===== src/rtl/mixcolumns_serial_if.sv =====
// Byte-stream bundle for the serial MixColumns stage:
// upstream byte input plus downstream byte output.
interface mixcolumns_serial_if;
  logic       in_valid;
  logic       in_ready;
  logic [7:0] in_data;
  logic       final_round;
  logic       out_valid;
  logic       out_ready;
  logic [7:0] out_data;
  logic       out_last;
  logic       out_blk_last;

  modport master (
    output in_valid,
    output in_data,
    output final_round,
    output out_ready,
    input  in_ready,
    input  out_valid,
    input  out_data,
    input  out_last,
    input  out_blk_last
  );

  modport slave (
    input  in_valid,
    input  in_data,
    input  final_round,
    input  out_ready,
    output in_ready,
    output out_valid,
    output out_data,
    output out_last,
    output out_blk_last
  );
endinterface


===== src/rtl/mixcolumns_serial.sv =====
// Byte-serial AES MixColumns with final-round bypass.
// Separate input/output column buffers sustain 1 byte/cycle.
module mixcolumns_serial #(
  parameter int COLS_PER_BLOCK = 4,
  parameter bit BYPASS_EN      = 1'b1
) (
  input logic clk,
  input logic rst_n,
  mixcolumns_serial_if.slave bus
);

  localparam int CW =
    (COLS_PER_BLOCK > 1) ? $clog2(COLS_PER_BLOCK) : 1;
  localparam logic [CW-1:0] COL_MAX =
    CW'(COLS_PER_BLOCK - 1);

  function automatic logic [7:0] xtime(
    input logic [7:0] x
  );
    return {x[6:0], 1'b0} ^ (x[7] ? 8'h1b : 8'h00);
  endfunction

  logic [3:0][7:0] a_q;
  logic [1:0]      in_cnt_q;
  logic [1:0]      in_cnt_d;
  logic            full_q;
  logic            full_d;
  logic            fr_q;
  logic            fr_d;

  logic [3:0][7:0] r_q;
  logic [1:0]      out_cnt_q;
  logic [1:0]      out_cnt_d;
  logic            out_valid_q;
  logic            out_valid_d;
  logic [CW-1:0]   out_col_q;
  logic [CW-1:0]   out_col_d;

  logic            in_hs;
  logic            out_hs;
  logic            out_byte3;
  logic            drain_done;
  logic            xfer;
  logic            byp;
  logic [3:0][7:0] m2;
  logic [3:0][7:0] m3;
  logic [3:0][7:0] mix;
  logic [3:0][7:0] r_nxt;

  assign in_hs      = bus.in_valid && bus.in_ready;
  assign out_hs     = bus.out_valid && bus.out_ready;
  assign out_byte3  = (out_cnt_q == 2'd3);
  assign drain_done = out_hs && out_byte3;

  // A full column moves across when the out buffer
  // is empty or hands off its last byte this cycle.
  assign xfer = full_q && (!out_valid_q || drain_done);

  // Byte 0 of the next column may enter on the
  // transfer edge; the transfer reads the old a_q.
  assign bus.in_ready = rst_n && (!full_q || xfer);

  assign byp = BYPASS_EN ? fr_q : 1'b0;

  always_comb begin
    m2  = '0;
    m3  = '0;
    mix = '0;
    for (int k = 0; k < 4; k++) begin
      m2[k] = xtime(a_q[k]);
      m3[k] = m2[k] ^ a_q[k];
    end
    mix[0] = m2[0] ^ m3[1] ^ a_q[2] ^ a_q[3];
    mix[1] = a_q[0] ^ m2[1] ^ m3[2] ^ a_q[3];
    mix[2] = a_q[0] ^ a_q[1] ^ m2[2] ^ m3[3];
    mix[3] = m3[0] ^ a_q[1] ^ a_q[2] ^ m2[3];
  end

  assign r_nxt = byp ? a_q : mix;

  always_comb begin
    in_cnt_d = in_cnt_q;
    full_d   = full_q;
    fr_d     = fr_q;
    if (xfer) begin
      full_d = 1'b0;
    end
    if (in_hs) begin
      in_cnt_d = in_cnt_q + 2'd1;
      if (in_cnt_q == 2'd0) begin
        fr_d = bus.final_round;
      end
      if (in_cnt_q == 2'd3) begin
        full_d = 1'b1;
      end
    end
  end

  always_ff @(posedge clk) begin
    if (!rst_n) begin
      a_q      <= '0;
      in_cnt_q <= '0;
      full_q   <= 1'b0;
      fr_q     <= 1'b0;
    end else begin
      if (in_hs) begin
        a_q[in_cnt_q] <= bus.in_data;
      end
      in_cnt_q <= in_cnt_d;
      full_q   <= full_d;
      fr_q     <= fr_d;
    end
  end

  always_comb begin
    out_cnt_d   = out_cnt_q;
    out_valid_d = out_valid_q;
    out_col_d   = out_col_q;
    if (out_hs) begin
      out_cnt_d = out_cnt_q + 2'd1;
      if (out_byte3) begin
        out_valid_d = 1'b0;
        out_col_d   = (out_col_q == COL_MAX)
                      ? '0
                      : out_col_q + CW'(1);
      end
    end
    if (xfer) begin
      out_cnt_d   = 2'd0;
      out_valid_d = 1'b1;
    end
  end

  always_ff @(posedge clk) begin
    if (!rst_n) begin
      r_q         <= '0;
      out_cnt_q   <= '0;
      out_valid_q <= 1'b0;
      out_col_q   <= '0;
    end else begin
      if (xfer) begin
        r_q <= r_nxt;
      end
      out_cnt_q   <= out_cnt_d;
      out_valid_q <= out_valid_d;
      out_col_q   <= out_col_d;
    end
  end

  assign bus.out_valid    = out_valid_q;
  assign bus.out_data     = r_q[out_cnt_q];
  assign bus.out_last     = out_valid_q && out_byte3;
  assign bus.out_blk_last = bus.out_last
                            && (out_col_q == COL_MAX);

endmodule


===== src/flat_wrapper.sv =====
// flat-port wrapper written by rule: the top's interface ports become plain ports
module mixcolumns_serial_flat 
#(
  parameter int COLS_PER_BLOCK = 4,
  parameter bit BYPASS_EN      = 1'b1
)
  (clk, rst_n, bus_in_valid, bus_in_data, bus_final_round, bus_out_ready, bus_in_ready, bus_out_valid, bus_out_data, bus_out_last, bus_out_blk_last);
  mixcolumns_serial_if bus_i ();
  input logic clk;
  input logic rst_n;
  input wire logic [$bits(bus_i.in_valid)-1:0] bus_in_valid;
  input wire logic [$bits(bus_i.in_data)-1:0] bus_in_data;
  input wire logic [$bits(bus_i.final_round)-1:0] bus_final_round;
  input wire logic [$bits(bus_i.out_ready)-1:0] bus_out_ready;
  output wire logic [$bits(bus_i.in_ready)-1:0] bus_in_ready;
  output wire logic [$bits(bus_i.out_valid)-1:0] bus_out_valid;
  output wire logic [$bits(bus_i.out_data)-1:0] bus_out_data;
  output wire logic [$bits(bus_i.out_last)-1:0] bus_out_last;
  output wire logic [$bits(bus_i.out_blk_last)-1:0] bus_out_blk_last;
  assign bus_i.in_valid = bus_in_valid;
  assign bus_i.in_data = bus_in_data;
  assign bus_i.final_round = bus_final_round;
  assign bus_i.out_ready = bus_out_ready;
  assign bus_in_ready = bus_i.in_ready;
  assign bus_out_valid = bus_i.out_valid;
  assign bus_out_data = bus_i.out_data;
  assign bus_out_last = bus_i.out_last;
  assign bus_out_blk_last = bus_i.out_blk_last;
  mixcolumns_serial #(.COLS_PER_BLOCK(COLS_PER_BLOCK), .BYPASS_EN(BYPASS_EN)) u_core (.clk(clk), .rst_n(rst_n), .bus(bus_i));
endmodule

===== config.mk =====
export PLATFORM = ihp-sg13g2
export DESIGN_NAME = mixcolumns_serial_flat
export DESIGN_NICKNAME = d
export VERILOG_FILES = /design/src/rtl/mixcolumns_serial_if.sv /design/src/rtl/mixcolumns_serial.sv /design/src/flat_wrapper.sv
export SDC_FILE = /design/constraint.sdc
export NUM_CORES = 1
export LEC_CHECK = 0
export BUFFER_PORTS_ARGS = -buffer_cell sg13g2_buf_4
export CORE_ASPECT_RATIO = 1.2
export CORE_UTILIZATION = 30
export CTS_CLUSTER_DIAMETER = 50
export CTS_CLUSTER_SIZE = 8
export DETAILED_ROUTE_END_ITERATION = 10
export HOLD_SLACK_MARGIN = 0.06
export SYNTH_ARGS = -nofsm -noshare
export SYNTH_HDL_FRONTEND = slang
export SYNTH_SLANG_ARGS = --single-unit

===== constraint.sdc =====
create_clock -name clk -period 1.5 [get_ports clk]
set_input_delay 0.375 -clock clk [delete_from_list [all_inputs] [get_ports clk]]
set_output_delay 0.375 -clock clk [all_outputs]
set_load 0.03 [all_outputs]

===== ihp-sg13g2_excerpts/config.mk =====
# Excerpt of ihp-sg13g2/config.mk
# The design's config.mk overrides what is set with ?=.
export DONT_USE_CELLS += \
sg13g2_lgcp_1 \
sg13g2_sighold \
sg13g2_slgcp_1 \
sg13g2_dfrbp_2
export IO_PLACER_V ?= Metal2
export IO_PLACER_H ?= Metal3
export CORE_MARGIN ?= 17.5
export PLACE_DENSITY ?= 0.65
export MIN_ROUTING_LAYER    ?= Metal2
export MAX_ROUTING_LAYER    ?= Metal5

===== ihp-sg13g2_excerpts/tech.lef =====
# Excerpt of ihp-sg13g2/lef/sg13g2_tech.lef
LAYER Metal1
  TYPE ROUTING ;
  DIRECTION HORIZONTAL ;
  PITCH 0.42 ;
  WIDTH 0.16 ;
END Metal1
LAYER Metal2
  TYPE ROUTING ;
  DIRECTION VERTICAL ;
  PITCH 0.48 ;
  WIDTH 0.20 ;
END Metal2
LAYER Metal3
  TYPE ROUTING ;
  DIRECTION HORIZONTAL ;
  PITCH 0.42 ;
  WIDTH 0.20 ;
END Metal3
LAYER Metal4
  TYPE ROUTING ;
  DIRECTION VERTICAL ;
  PITCH 0.48 ;
  WIDTH 0.20 ;
END Metal4
LAYER Metal5
  TYPE ROUTING ;
  DIRECTION HORIZONTAL ;
  PITCH 0.42 ;
  WIDTH 0.20 ;
END Metal5
# Excerpt of ihp-sg13g2/lef/sg13g2_stdcell.lef
SITE CoreSite
  CLASS CORE ;
  SIZE 0.48 BY 3.78 ;
END CoreSite

===== ihp-sg13g2_excerpts/setRC.tcl =====
# Excerpt of ihp-sg13g2/setRC.tcl
# kohm/um and pF/um, for estimates until the routed wires are extracted.
set_layer_rc -layer Metal2 -resistance 2.53519E-03 -capacitance 1.69121E-04
set_layer_rc -layer Metal3 -resistance 1.54329E-03 -capacitance 1.82832E-04
set_layer_rc -layer Metal4 -resistance 6.31424E-04 -capacitance 1.66454E-04
set_layer_rc -layer Metal5 -resistance 6.84051E-04 -capacitance 8.57431E-05
set_wire_rc -signal -resistance 2.07259E-03 -capacitance 1.73072E-04
set_wire_rc -clock -resistance 2.48603E-03 -capacitance 1.44812E-04

===== ihp-sg13g2_excerpts/cells.lib =====
/* Excerpt of the cell library that the flow read, with its values unchanged. Cells: for some kinds
   of gate, the type with the most instances after synthesis (run 1). It also covers part of the
   worst setup path after layout (run 1). Delay tables are given for some arcs of that path. Other
   cells, attributes and tables are omitted. */
/* ihp-sg13g2/lib/sg13g2_stdcell_typ_1p20V_25C.lib */
library (sg13g2_stdcell_typ_1p20V_25C) {
  delay_model : table_lookup;
  capacitive_load_unit (1,pf);
  leakage_power_unit : "1pW";
  time_unit : "1ns";
  voltage_unit : "1V";
  input_threshold_pct_fall : 50;
  input_threshold_pct_rise : 50;
  nom_temperature : 25;
  nom_voltage : 1.2;
  output_threshold_pct_fall : 50;
  output_threshold_pct_rise : 50;
  slew_lower_threshold_pct_fall : 20;
  slew_lower_threshold_pct_rise : 20;
  slew_upper_threshold_pct_fall : 80;
  slew_upper_threshold_pct_rise : 80;
  operating_conditions (sg13g2_stdcell_typ_1p20V_25C) {
    process : 1;
    temperature : 25;
    voltage : 1.2;
  }
  lu_table_template (TIMING_DELAY_7x7ds1) {
    variable_1 : input_net_transition;
    variable_2 : total_output_net_capacitance;
  }
  cell (sg13g2_a21oi_1) {
    area : 9.072;
    cell_leakage_power : 114.477;
    pin (Y) {
      direction : "output";
      function : "!((A1*A2)+B1)";
    }
    pin (A1) {
      direction : "input";
      capacitance : 0.00301392;
    }
    pin (A2) {
      direction : "input";
      capacitance : 0.00304949;
    }
    pin (B1) {
      direction : "input";
      capacitance : 0.00287829;
    }
  }
  cell (sg13g2_buf_4) {
    area : 14.5152;
    pin (X) {
      direction : "output";
      function : "A";
      timing () {
        related_pin : "A";
        timing_sense : positive_unate;
        timing_type : combinational;
        cell_fall (TIMING_DELAY_7x7ds1) {
          index_1 ("0.0186, 0.0966, 0.174, 0.3294, 0.6408, 1.263, 2.5074");
          index_2 ("0.001, 0.0936, 0.156, 0.2592, 0.432, 0.72, 1.2");
          values ( \
            "0.0624446, 0.126646, 0.162059, 0.219971, 0.3164, 0.47678, 0.744084", \
            "0.0998451, 0.165055, 0.200625, 0.258456, 0.354944, 0.515315, 0.782426", \
            "0.124525, 0.191821, 0.227359, 0.285247, 0.381483, 0.541902, 0.809068", \
            "0.159644, 0.231784, 0.267445, 0.325087, 0.421314, 0.581694, 0.848629", \
            "0.206049, 0.287523, 0.324136, 0.381138, 0.476863, 0.636349, 0.903047", \
            "0.260422, 0.356317, 0.393672, 0.451581, 0.546171, 0.704788, 0.970741", \
            "0.316414, 0.433542, 0.476436, 0.536923, 0.632485, 0.792146, 1.05667" \
          );
        }
      }
    }
    pin (A) {
      direction : "input";
      capacitance : 0.00370215;
    }
  }
  cell (sg13g2_dfrbpq_1) {
    area : 48.9888;
    cell_leakage_power : 510.516;
    pin (Q) {
      direction : "output";
      function : "IQ";
    }
    pin (CLK) {
      direction : "input";
      capacitance : 0.00276968;
    }
    pin (D) {
      direction : "input";
      capacitance : 0.00141962;
    }
    pin (RESET_B) {
      direction : "input";
      capacitance : 0.00508666;
    }
    ff (IQ,IQN) {
      clear : "RESET_B'";
      clocked_on : "CLK";
      next_state : "D";
    }
  }
  cell (sg13g2_dfrbpq_2) {
    area : 50.8032;
    pin (Q) {
      direction : "output";
      function : "IQ";
      timing () {
        related_pin : "CLK";
        timing_sense : non_unate;
        timing_type : rising_edge;
        cell_rise (TIMING_DELAY_7x7ds1) {
          index_1 ("0.0186, 0.0966, 0.174, 0.3294, 0.6408, 1.263, 2.5074");
          index_2 ("0.001, 0.0468, 0.078, 0.1296, 0.216, 0.36, 0.6");
          values ( \
            "0.167479, 0.239245, 0.282804, 0.354412, 0.474129, 0.673521, 1.006", \
            "0.205028, 0.276785, 0.320311, 0.392013, 0.511729, 0.711206, 1.04357", \
            "0.230715, 0.302456, 0.345941, 0.417511, 0.537241, 0.736556, 1.0695", \
            "0.269105, 0.340814, 0.384362, 0.455974, 0.575667, 0.774967, 1.10725", \
            "0.3243, 0.396061, 0.439583, 0.511148, 0.630938, 0.830225, 1.16242", \
            "0.400433, 0.47233, 0.515871, 0.587529, 0.707205, 0.906748, 1.23883", \
            "0.502744, 0.575123, 0.618683, 0.690349, 0.810033, 1.00941, 1.34157" \
          );
        }
      }
    }
    pin (CLK) {
      direction : "input";
      capacitance : 0.00277906;
    }
    pin (D) {
      direction : "input";
      capacitance : 0.00142328;
    }
    pin (RESET_B) {
      direction : "input";
      capacitance : 0.00513072;
    }
    ff (IQ,IQN) {
      clear : "RESET_B'";
      clocked_on : "CLK";
      next_state : "D";
    }
  }
  cell (sg13g2_o21ai_1) {
    area : 9.072;
    cell_leakage_power : 126.64;
    pin (Y) {
      direction : "output";
      function : "!((A1+A2)*B1)";
    }
    pin (A1) {
      direction : "input";
      capacitance : 0.00337155;
    }
    pin (A2) {
      direction : "input";
      capacitance : 0.0033406;
    }
    pin (B1) {
      direction : "input";
      capacitance : 0.00320963;
    }
  }
  cell (sg13g2_xnor2_1) {
    area : 14.5152;
    cell_leakage_power : 194.767;
    pin (Y) {
      direction : "output";
      function : "!(A^B)";
    }
    pin (A) {
      direction : "input";
      capacitance : 0.00562179;
    }
    pin (B) {
      direction : "input";
      capacitance : 0.00508831;
    }
  }
}

# --- Use of the excerpt's cells after synthesis (run 1) ---
synth_cells_by_type:
  columns: ["cell_type", "count", "area_um2"]
  rows:
  - ["xnor2_1", 78, 1132.2]
  - ["dfrbpq_1", 73, 3576.2]
  - ["a21oi_1", 62, 562.5]
  - ["o21ai_1", 61, 553.4]
  - ["buf_4", 9, 130.6]
  - ["other types (22)", 270, 3122.6]
  - ["total", 553, 9077.4]

# --- Slew, load and delay along the final worst setup path (run 1) ---
# With extracted wires. A load is pins plus wire; the timer also models wire resistance, so a delay can differ from the table's value at that load.
layout_path_start:
  path_type: "register to output"
  launch_clk_at_ns: 0.2975
layout_arcs:
  columns: ["cell_type", "pins", "edges", "wire_delay_in_ns", "input_slew_ns", "load_cap_pF", "cell_delay_ns", "out_arrival_ns"]
  rows:
  - ["dfrbpq_2", "CLK to Q", "rise to rise", 0.0000, 0.0272, 0.0221, 0.2045, 0.5020]
  - ["buf_4", "A to X", "rise to rise", 0.0002, 0.0567, 0.0811, 0.1546, 0.6567]
  - ["mux4_1", "S0 to X", "rise to fall", 0.0041, 0.0966, 0.0070, 0.2558, 0.9166]
  - ["buf_4", "A to X", "fall to fall", 0.0001, 0.0489, 0.0340, 0.0995, 1.0162]
layout_path_end:
  arrival_ns: 1.0171
  t_required_ns: 1.1250
  slack_ns: 0.1079

==> results.toml, run 1 <==
[cells_and_area]
regArea_um2 = 3580
final_nets = 670
stdcell_count = 662
layout-drive-gt1-share_pct = 10.27
fill_cells = 1944
n_antenna_cell = 0
final_cell_mix = "xnor2_1 (78), tiehi (73), dfrbpq_1 (71)"
final_common_cell = "xnor2_1"
post-route-util_pct = 35.42
multi_input_area_um2 = 4688
areaGrowthSynthToFinish_pct = 16.83

[timing]
setup_violations = 0
drv_fanout = 1
tns_ns = 0
finalClockSkew_ns = 0.009073
period_needed_ns = 1.392
period_share_pct = 92.81
hold_viol = 0
timing.final.ws_setup_ns = 0.1079
slew_violations = 0
fmax_ghz = 0.7183
rsz0062_at_grt = "false"
slew-limit-headroom_pct = 86.11
worstMarginPinSlew_ns = 0.3482

[floorplan]
initial_core_util_pct = 30.32
pin_count = 25
tap_cells = 0
die_w_um = 193.8
num_rows = 50
die_area_um2 = 43710
core_area_um2 = 29940
fp.dieH_um = 225.6

[logic_synthesis]
syn_area_um2 = 9077
seq_area_frac_synth_pct = 39.40
syn_inst = 553
ys_types = 27
ys_seq_elements = 73
syn_area_per_cell_um2 = 16.41
yosysWarningCount = 1
synth_ff_type = "dfrbpq_1"

[cts]
numCtsBuffers = 17
worstSkewPairLatency_ns = 0.30
post-cts-setup-buffers = 0
cts-root-buf = "buf_8"
cts_tree = "done"
ctsResizeCount = 2
h-tree-depth = 4
numClockSinks = 73
hold_buffers = 0
clockBufferDepth = 2
clk_pin_slew_ns = 0.03

[setup_path]
start_kind = "flip-flop"
worstPathRequired_ns = 1.12
cp.arrival_ns = 1.02
max_stage_delay_ns = 0.26
path_common_cell = "buf_4"
crit_family = "multiplexers"
path_cells = "buf_4, mux4_1, buf_4"
crit_type = "flip-flop to output port"
cp-end-kind = "output port"
crit_buf_inv = 2
crit_fanout = 8
cpMaxStageDelayCell = "mux4_1"

[drt]
wl_metal3_mm = 6.518
via_per_inst = 5.893
post-route-drc-count = 0
ant_nets = 0
drt_wl_total_mm = 16.12
drt-metal2-wl_mm = 9.017
wl_metal4_um = 580
vias = 3901
drtIter0Drc = 221
wl_per_cell_um = 24.34
drt_first_pass_iters = 4

[grt]
grt_antenna_before_repair = 0
grt_pass1_vias = 4012
grt_remaining_overflow = 0
grt_pass1_wl_mm = 25.63
grt.total_usage_pct = 5.128
grt_max_degree = 17

[power]
p_leak_nw = 1259
power_mw = 5.316
ir_drop_v = 0.006547
powerDensity_nw_per_um2 = 501.3

[worst_hold_path]
worst_hold_path_type = "primary input to flip-flop"

[place]
place_inst = 638
port_buffers = 24
dp_slack_ns = 0.09652
gp_congestion = 0.4649
dp_hpwl_mm = 12.92

[job]
cap_violations = 0

[outcome]
status = "complete, but fails checks"
violations = "fanout limit"
synth_stat cells (8+ instances only):
master,n,area share (%)
xnor2_1,78,12
dfrbpq_1,73,39
a21oi_1,62,6.2
o21ai_1,61,6.1
buf_1,50,4.0
mux2_1,31,6.2
nand2_1,30,2.4
nand4_1,30,3.6
xor2_1,26,4.2
nand3_1,21,2.1
nand2b_1,19,1.9
buf_2,12,1.2
buf_4,9,1.4
inv_1,8,0.48
mux4_1,8,3.4
worst min-delay path: stages:
cell     delay (ns)
buf_4          0.07
nand2_1        0.03
a21oi_1        0.05
kinds of logic (layout without fill, tap and decap cells):
logic type	Yosys count	in the layout	synth area share (%)
multiplexers	39	39	9.554
AND/OR/NAND/NOR	122	122	12.21
other	1	73	0.07995
XOR/XNOR	104	104	16.63
AO/OA/AOI/OAI	129	129	13.21
buffers and inverters	85	122	8.915
flip-flops	73	73	39.40
registers in the layout, indices dropped and copies added (netlist names):
register	flops
u_core.in_cnt_q	2
u_core.out_col_q	2
u_core.full_q	1
u_core.out_cnt_q	2
u_core.byp	1
u_core.r_q	32
u_core.a_q	32
u_core.bus.out_valid	1
cell type report:
class	count	share of cell area, %
Clock inverter	7	0.3593
Tie cell	73	4.996
Multi-Input combinational cell	394	44.21
Timing Repair Buffer	90	9.204
Inverter	8	0.4106
Sequential cell	73	33.76
Clock buffer	17	7.066
routing by layer:
metal / share of wire [%] / up-vias / GRT usage, %
Metal5: 0 / - / 0
Metal4: 3.6 / 0 / 0.1287
Metal3: 40 / 72 / 7.506
Metal1: - / 2086 / -
Metal2: 56 / 1743 / 13.41
per-stage QoR:
step	instance area [um^2]	hold slack, ns
2_1_floorplan	9600	0.2804
3_3_place_gp	9796	0.2974
3_5_place_dp	9796	0.3023
4_1_cts	10590	0.2389
5_1_grt	10610	0.2447
6_report	10610	0.2611
where the power goes:
part	internal [mW]	switching, mW
Sequential	2.67	0.0307
Combinational	0.149	0.197
Clock	1.61	0.657
worst paths after layout:
path / start / to / slack (ns) / depth (start not counted)
max: u_core.out_cnt_q[1]$_SDFFE_PP0P_ / bus_out_data[2] / 0.11 / 3
min: bus_in_data[6] / u_core.a_q[30]$_SDFFE_PN0P_ / 0.26 / 3
max reg2reg: u_core.bus.out_valid$_SDFFE_PN0P_ / u_core.a_q[3]$_SDFFE_PN0P_ / 0.32 / 6
min reg2reg: u_core.full_q$_SDFF_PN0_ / u_core.bus.out_valid$_SDFFE_PN0P_ / 0.31 / 2
No activity file was read; power rests on OpenSTA's default activity.
==> run 2: changes to the inputs <==
GPL_TIMING_DRIVEN = 0   (was unset)
==> run 2 against run 1 <==
The run still ends with fanout limit unresolved. Die area did not move. Cell count rose by 8.9%. Final area rose by 5.9%. Critical endpoint is now bus_in_ready. Sequential share of layout area fell by 1.9 points. Register-to-register slack got worse by 0.26 ns. Largest cell class unchanged. Critical path type is now primary input to output port. Via count rose by 15%. First-iteration DRC count rose by 23%. Power rose by 1.4%. Utilization rose by 2.1 points. Highest routed layer is now Metal5.
==> results.toml, run 2 (synthesized netlist as in run 1, its figures left out) <==
[drt]
wl_per_cell_um = 29.63
wl_metal4_mm = 1.735
ant_nets = 0
drt_first_pass_iters = 5
drtIter0Drc = 271
drt-metal2-wl_mm = 11.62
drt_wl_total_mm = 21.36
post-route-drc-count = 0
wl_metal3_mm = 7.989
via_per_inst = 6.208
vias = 4476

[timing]
worstMarginPinSlew_ns = 0.3738
slew_violations = 0
drv_fanout = 1
rsz0062_at_grt = "true"
setup_violations = 0
period_share_pct = 97.68
period_needed_ns = 1.465
hold_viol = 0
slew-limit-headroom_pct = 85.09
timing.hold.ws_ns = 0.2653
finalClockSkew_ns = 0.008956
fmax_ghz = 0.6825

[grt]
grt_remaining_overflow = 0
grt_antenna_before_repair = 0
grt_max_degree = 17
grt_pass1_vias = 4431
grt_pass1_wl_mm = 32.40
grt.total_usage_pct = 6.743

[cells_and_area]
final_nets = 729
final_cell_mix = "buf_1 (87), xnor2_1 (78), tiehi (73)"
regArea_um2 = 3580
top_regs = "u_core.a_q x32, u_core.r_q x32"
multi_input_area_um2 = 4692
n_antenna_cell = 0
fin_area_um2 = 11230
fill_cells = 1922
layout-drive-gt1-share_pct = 12.21
final_common_cell = "buf_1"
areaGrowthSynthToFinish_pct = 23.71

[floorplan]
die_area_um2 = 43710
tap_cells = 0
die_w_um = 193.8
num_rows = 50
fp.dieH_um = 225.6
pin_count = 25
core_area_um2 = 29940
initial_core_util_pct = 30.32

[cts]
worstSkewPairLatency_ns = 0.30
cts-root-buf = "buf_8"
clk_pin_slew_ns = 0.03
clockBufferDepth = 2
numCtsBuffers = 17
cts_tree = "done"
hold_buffers = 0
numClockSinks = 73
h-tree-depth = 4

[power]
power_mw = 5.391
powerDensity_nw_per_um2 = 480.1
p_leak_nw = 1229
ir_drop_v = 0.004545

[setup_path]
cp.arrival_ns = 1.09
start_kind = "primary input"
worstPathRequired_ns = 1.12
crit_type = "primary input to output port"
cp-end-kind = "output port"
crit_fanout = 8

[place]
gp_congestion = 0.4822
dp_hpwl_mm = 16.89
port_buffers = 22
placed_cell_area_um2 = 10200

[outcome]
status = "complete, but fails checks"
violations = "fanout limit"

[worst_hold_path]
worst_hold_path_type = "primary input to flip-flop"

[job]
cap_violations = 0
-- run 2: critical path, cell delays in order --
cell	delay (ns)
buf_2	0.09
buf_2	0.13
buf_8	0.10
inv_2	0.04
buf_1	0.09
buf_4	0.10
nor2_2	0.07
buf_8	0.09
-- run 2: layer usage --
metal | track usage, % | part of all wire [%] | up-vias
Metal1 | - | - | 2206
Metal2 | 18.21 | 54 | 2071
Metal3 | 9.225 | 37 | 195
Metal4 | 0.3860 | 8.1 | 4
Metal5 | 0 | 0.089 | -
-- run 2: what timing repair did --
action                                  in CTS  in global routing
pin swaps                                    0                 11
resized for setup                           30                 18
setup buffers                               12                  6
endpoints found under the setup margin      41                 51
-- run 2: path summary, 6_finish.rpt --
path / endpoint / cells after the start / slack [ns] / from
worst max register to register: u_core.r_q[27]$_SDFFE_PN0P_ / 12 / 0.06 / u_core.out_cnt_q[0]$_SDFFE_PP0P_
worst min-delay path: u_core.a_q[31]$_SDFFE_PN0P_ / 3 / 0.27 / bus_in_data[7]
worst min register to register: u_core.bus.out_valid$_SDFFE_PN0P_ / 2 / 0.31 / u_core.full_q$_SDFF_PN0_
worst max-delay path: bus_in_ready / 8 / 0.03 / rst_n
-- run 2: area by class of cell --
class	instances	share of cell area [%]
plain buffers	72	6.689
clock buffers	17	6.673
clock inverters	7	0.3393
inverters	8	0.4039
multi-input cells	394	41.78
flip-flops and latches	73	31.88
tie cells	73	4.718
repair buffers	77	7.513
-- run 2: power by group --
group / switching [mW] / total (mW) / internal [mW]
registers: 0.00589 / 2.68 / 2.67
logic: 0.253 / 0.423 / 0.170
clock network: 0.681 / 2.29 / 1.61
total: 0.940 / 5.39 / 4.45
-- run 2: metrics by stage --
step	cells	TNS, ns	utilization [%]	setup slack (ns)
after floorplan	625	0	-	0.05239
after global placement	647	-0.01095	33.13	-0.01095
after detailed placement	686	-9.894	34.08	-0.4158
after CTS	720	-1.015	37.64	-0.1511
after global routing	721	-0.03583	37.51	-0.01864
final	721	0	37.51	0.03485
==> run 3: changes to the inputs <==
==> constraint.sdc (replaced) <==
create_clock -name clk -period 1.5 [get_ports clk]
set_input_delay 0.15 -clock clk [delete_from_list [all_inputs] [get_ports clk]]
set_output_delay 0.15 -clock clk [all_outputs]
set_load 0.03 [all_outputs]
==> run 3 against run 2 <==
The run still ends with fanout limit unresolved. First-iteration DRC count up 14%. Final area up 1.5%. Global-route usage about the same. Setup slack better by 0.041 ns. Non-clock buffer count up 6. Maximum frequency up 2.9%. Power up 0.28%. Register-to-register slack better by 0.04 ns. Die area unchanged. Utilization up 0.56 points. Sequential cell count unchanged.
==> results.toml, run 3 (synthesized netlist as in run 1, its figures left out) <==
[outcome]
status = "complete, but fails checks"
violations = "fanout limit"

[power]
powerDensity_nw_per_um2 = 474.3
p_sw_uw = 944.8
internal_power_mw = 4.460
swShare_pct = 17.48
p_comb_share_pct = 8.0
ir_drop_v = 0.004572
p_leak_nw = 1224
clock_power_share_pct = 42.4
pwr-share-seq_pct = 49.5

[setup_path]
reg2regPathDepth = 10
rrSetupSlack_ns = 0.10
cp-end-kind = "output port"
start_kind = "flip-flop"
worstPathRequired_ns = 1.35
timing.rr.start = "u_core.out_cnt_q[1]$_SDFFE_PP0P_"
path_cells = "buf_8, buf_8, and2_2, and2_1, buf_8, buf_16, buf_16, buf_16, nor2_2, buf_8"
max_stage_delay_ns = 0.19
crit_type = "flip-flop to output port"
cpMaxStageDelayCell = "dfrbpq_2"
path_common_cell = "buf_8"
rr_endpoint = "u_core.r_q[27]$_SDFFE_PN0P_"
crit_fanout = 8
cp.arrival_ns = 1.27

[grt]
grt_pass1_vias = 4409
grt.total_usage_pct = 6.716
grt_pass1_wl_mm = 32.39
grt_remaining_overflow = 0
grt_max_degree = 17
grt_antenna_before_repair = 0

[timing]
period_share_pct = 94.93
setup_violations = 0
period_needed_ns = 1.424
slew-limit-headroom_pct = 84.73
hold_viol = 0
drv_fanout = 1
finalClockSkew_ns = 0.008663
fmax_ghz = 0.7023
worstMarginPinSlew_ns = 0.3828
slew_violations = 0

[drt]
wl_per_cell_um = 29.37
drt_wl_total_mm = 21.35
post-route-drc-count = 0
drt_first_pass_iters = 4
via_per_inst = 6.149
vias = 4470
drtIter0Drc = 309
ant_nets = 0

[worst_hold_path]
hold_depth = 4
worstHoldStart = "bus_out_ready"
min_to = "u_core.out_col_q[0]$_SDFFE_PN0P_"
worst_hold_path_type = "primary input to flip-flop"

[cts]
h-tree-depth = 4
worstSkewPairLatency_ns = 0.30
numClockSinks = 73
numCtsBuffers = 17
cts_tree = "done"
clk_pin_slew_ns = 0.03
cts-root-buf = "buf_8"
clockBufferDepth = 2

[floorplan]
pin_count = 25
initial_core_util_pct = 30.32
tap_cells = 0
core_area_um2 = 29940
num_rows = 50
die_area_um2 = 43710
fp.dieH_um = 225.6
die_w_um = 193.8

[cells_and_area]
n_antenna_cell = 0
final_common_cell = "buf_1"
final_nets = 735
areaGrowthSynthToFinish_pct = 25.54
final_cell_mix = "buf_1 (88), xnor2_1 (78), tiehi (73)"
stdcell_count = 727
regArea_um2 = 3580
layout-drive-gt1-share_pct = 11.00
post-route-util_pct = 38.07
multi_input_area_um2 = 4690
top_regs = "u_core.a_q x32, u_core.r_q x32"
fill_cells = 1909

[place]
gp_congestion = 0.4822
dp_hpwl_mm = 16.89
place_inst = 686
port_buffers = 22

[job]
cap_violations = 0
-- run 3: worst max-delay path by stage --
| stage | to | start | slack, ns | cells after the start |
|---|---|---|---|---|
| 2_1_floorplan | u_core.byp$_SDFFE_PN0P_ | u_core.bus.out_valid$_SDFFE_PN0P_ | 0.36 | 8 |
| 3_3_place_gp | u_core.r_q[28]$_SDFFE_PN0P_ | u_core.out_cnt_q[0]$_SDFFE_PP0P_ | 0.27 | 9 |
| 3_5_place_dp | u_core.a_q[14]$_SDFFE_PN0P_ | u_core.bus.out_valid$_SDFFE_PN0P_ | -0.22 | 11 |
| 4_1_cts | bus_in_ready | u_core.bus.out_valid$_SDFFE_PN0P_ | -0.009 | 10 |
| 5_1_grt | bus_in_ready | u_core.bus.out_valid$_SDFFE_PN0P_ | -0.004 | 10 |
| 6_report | bus_in_ready | u_core.bus.out_valid$_SDFFE_PN0P_ | 0.08 | 10 |
-- run 3: routing by layer --
metal / up-vias / wire, um / GRT usage, %
Metal1: 2215 / - / -
Metal2: 2059 / 11770 / 18.36
Metal3: 194 / 7973 / 9.105
Metal4: 2 / 1597 / 0.2672
Metal5: - / 12 / 0
-- run 3: layout make-up --
class	instances	share of cell area, %
Buffer	75	6.862
Clock buffer	17	6.575
Clock inverter	7	0.3343
Inverter	8	0.3821
Multi-Input combinational cell	394	41.16
Sequential cell	73	31.41
Tie cell	73	4.649
Timing Repair Buffer	80	8.629
-- run 3: timing repair --
item,CTS,global route
gates resized for setup,20,7
endpoints found under the setup margin,32,16
hold endpoints to repair,30,0
pin swaps,0,3
setup buffers,0,8
hold buffers,11,0
-- run 3: power by group through the flow --
stage | Sequential (mW) | Combinational (mW) | Clock (mW)
final | 2.68 | 0.433 | 2.29
after global routing | 2.68 | 0.471 | 2.40
after CTS | 2.68 | 0.424 | 2.32
after detailed placement | 2.70 | 0.405 | 0
after global placement | 2.70 | 0.375 | 0
after floorplan | 2.70 | 0.280 | 0
-- run 3: stage by stage --
step | hold slack (ns) | total power [mW] | setup slack, ns | setup TNS (ns) | cell area (um^2)
final | 0.1038 | 5.406 | 0.07612 | 0 | 11400
after global routing | 0.1106 | 5.552 | -0.004069 | -0.004069 | 11400
after CTS | 0.09829 | 5.420 | -0.009352 | -0.009352 | 11270
after detailed placement | 0.2980 | 3.106 | -0.2249 | -5.040 | 10200
after global placement | 0.2979 | 3.075 | 0.2714 | 0 | 9919
after floorplan | 0.2558 | 2.980 | 0.3559 | 0 | 9600
-- run 3: worst max-delay path: cells and delay by family, from the launching register on --
kind / cells / cell delay (ns)
buffers and inverters: 7 / 0.55
AND/OR/NAND/NOR: 3 / 0.24
flip-flops: 1 / 0.19
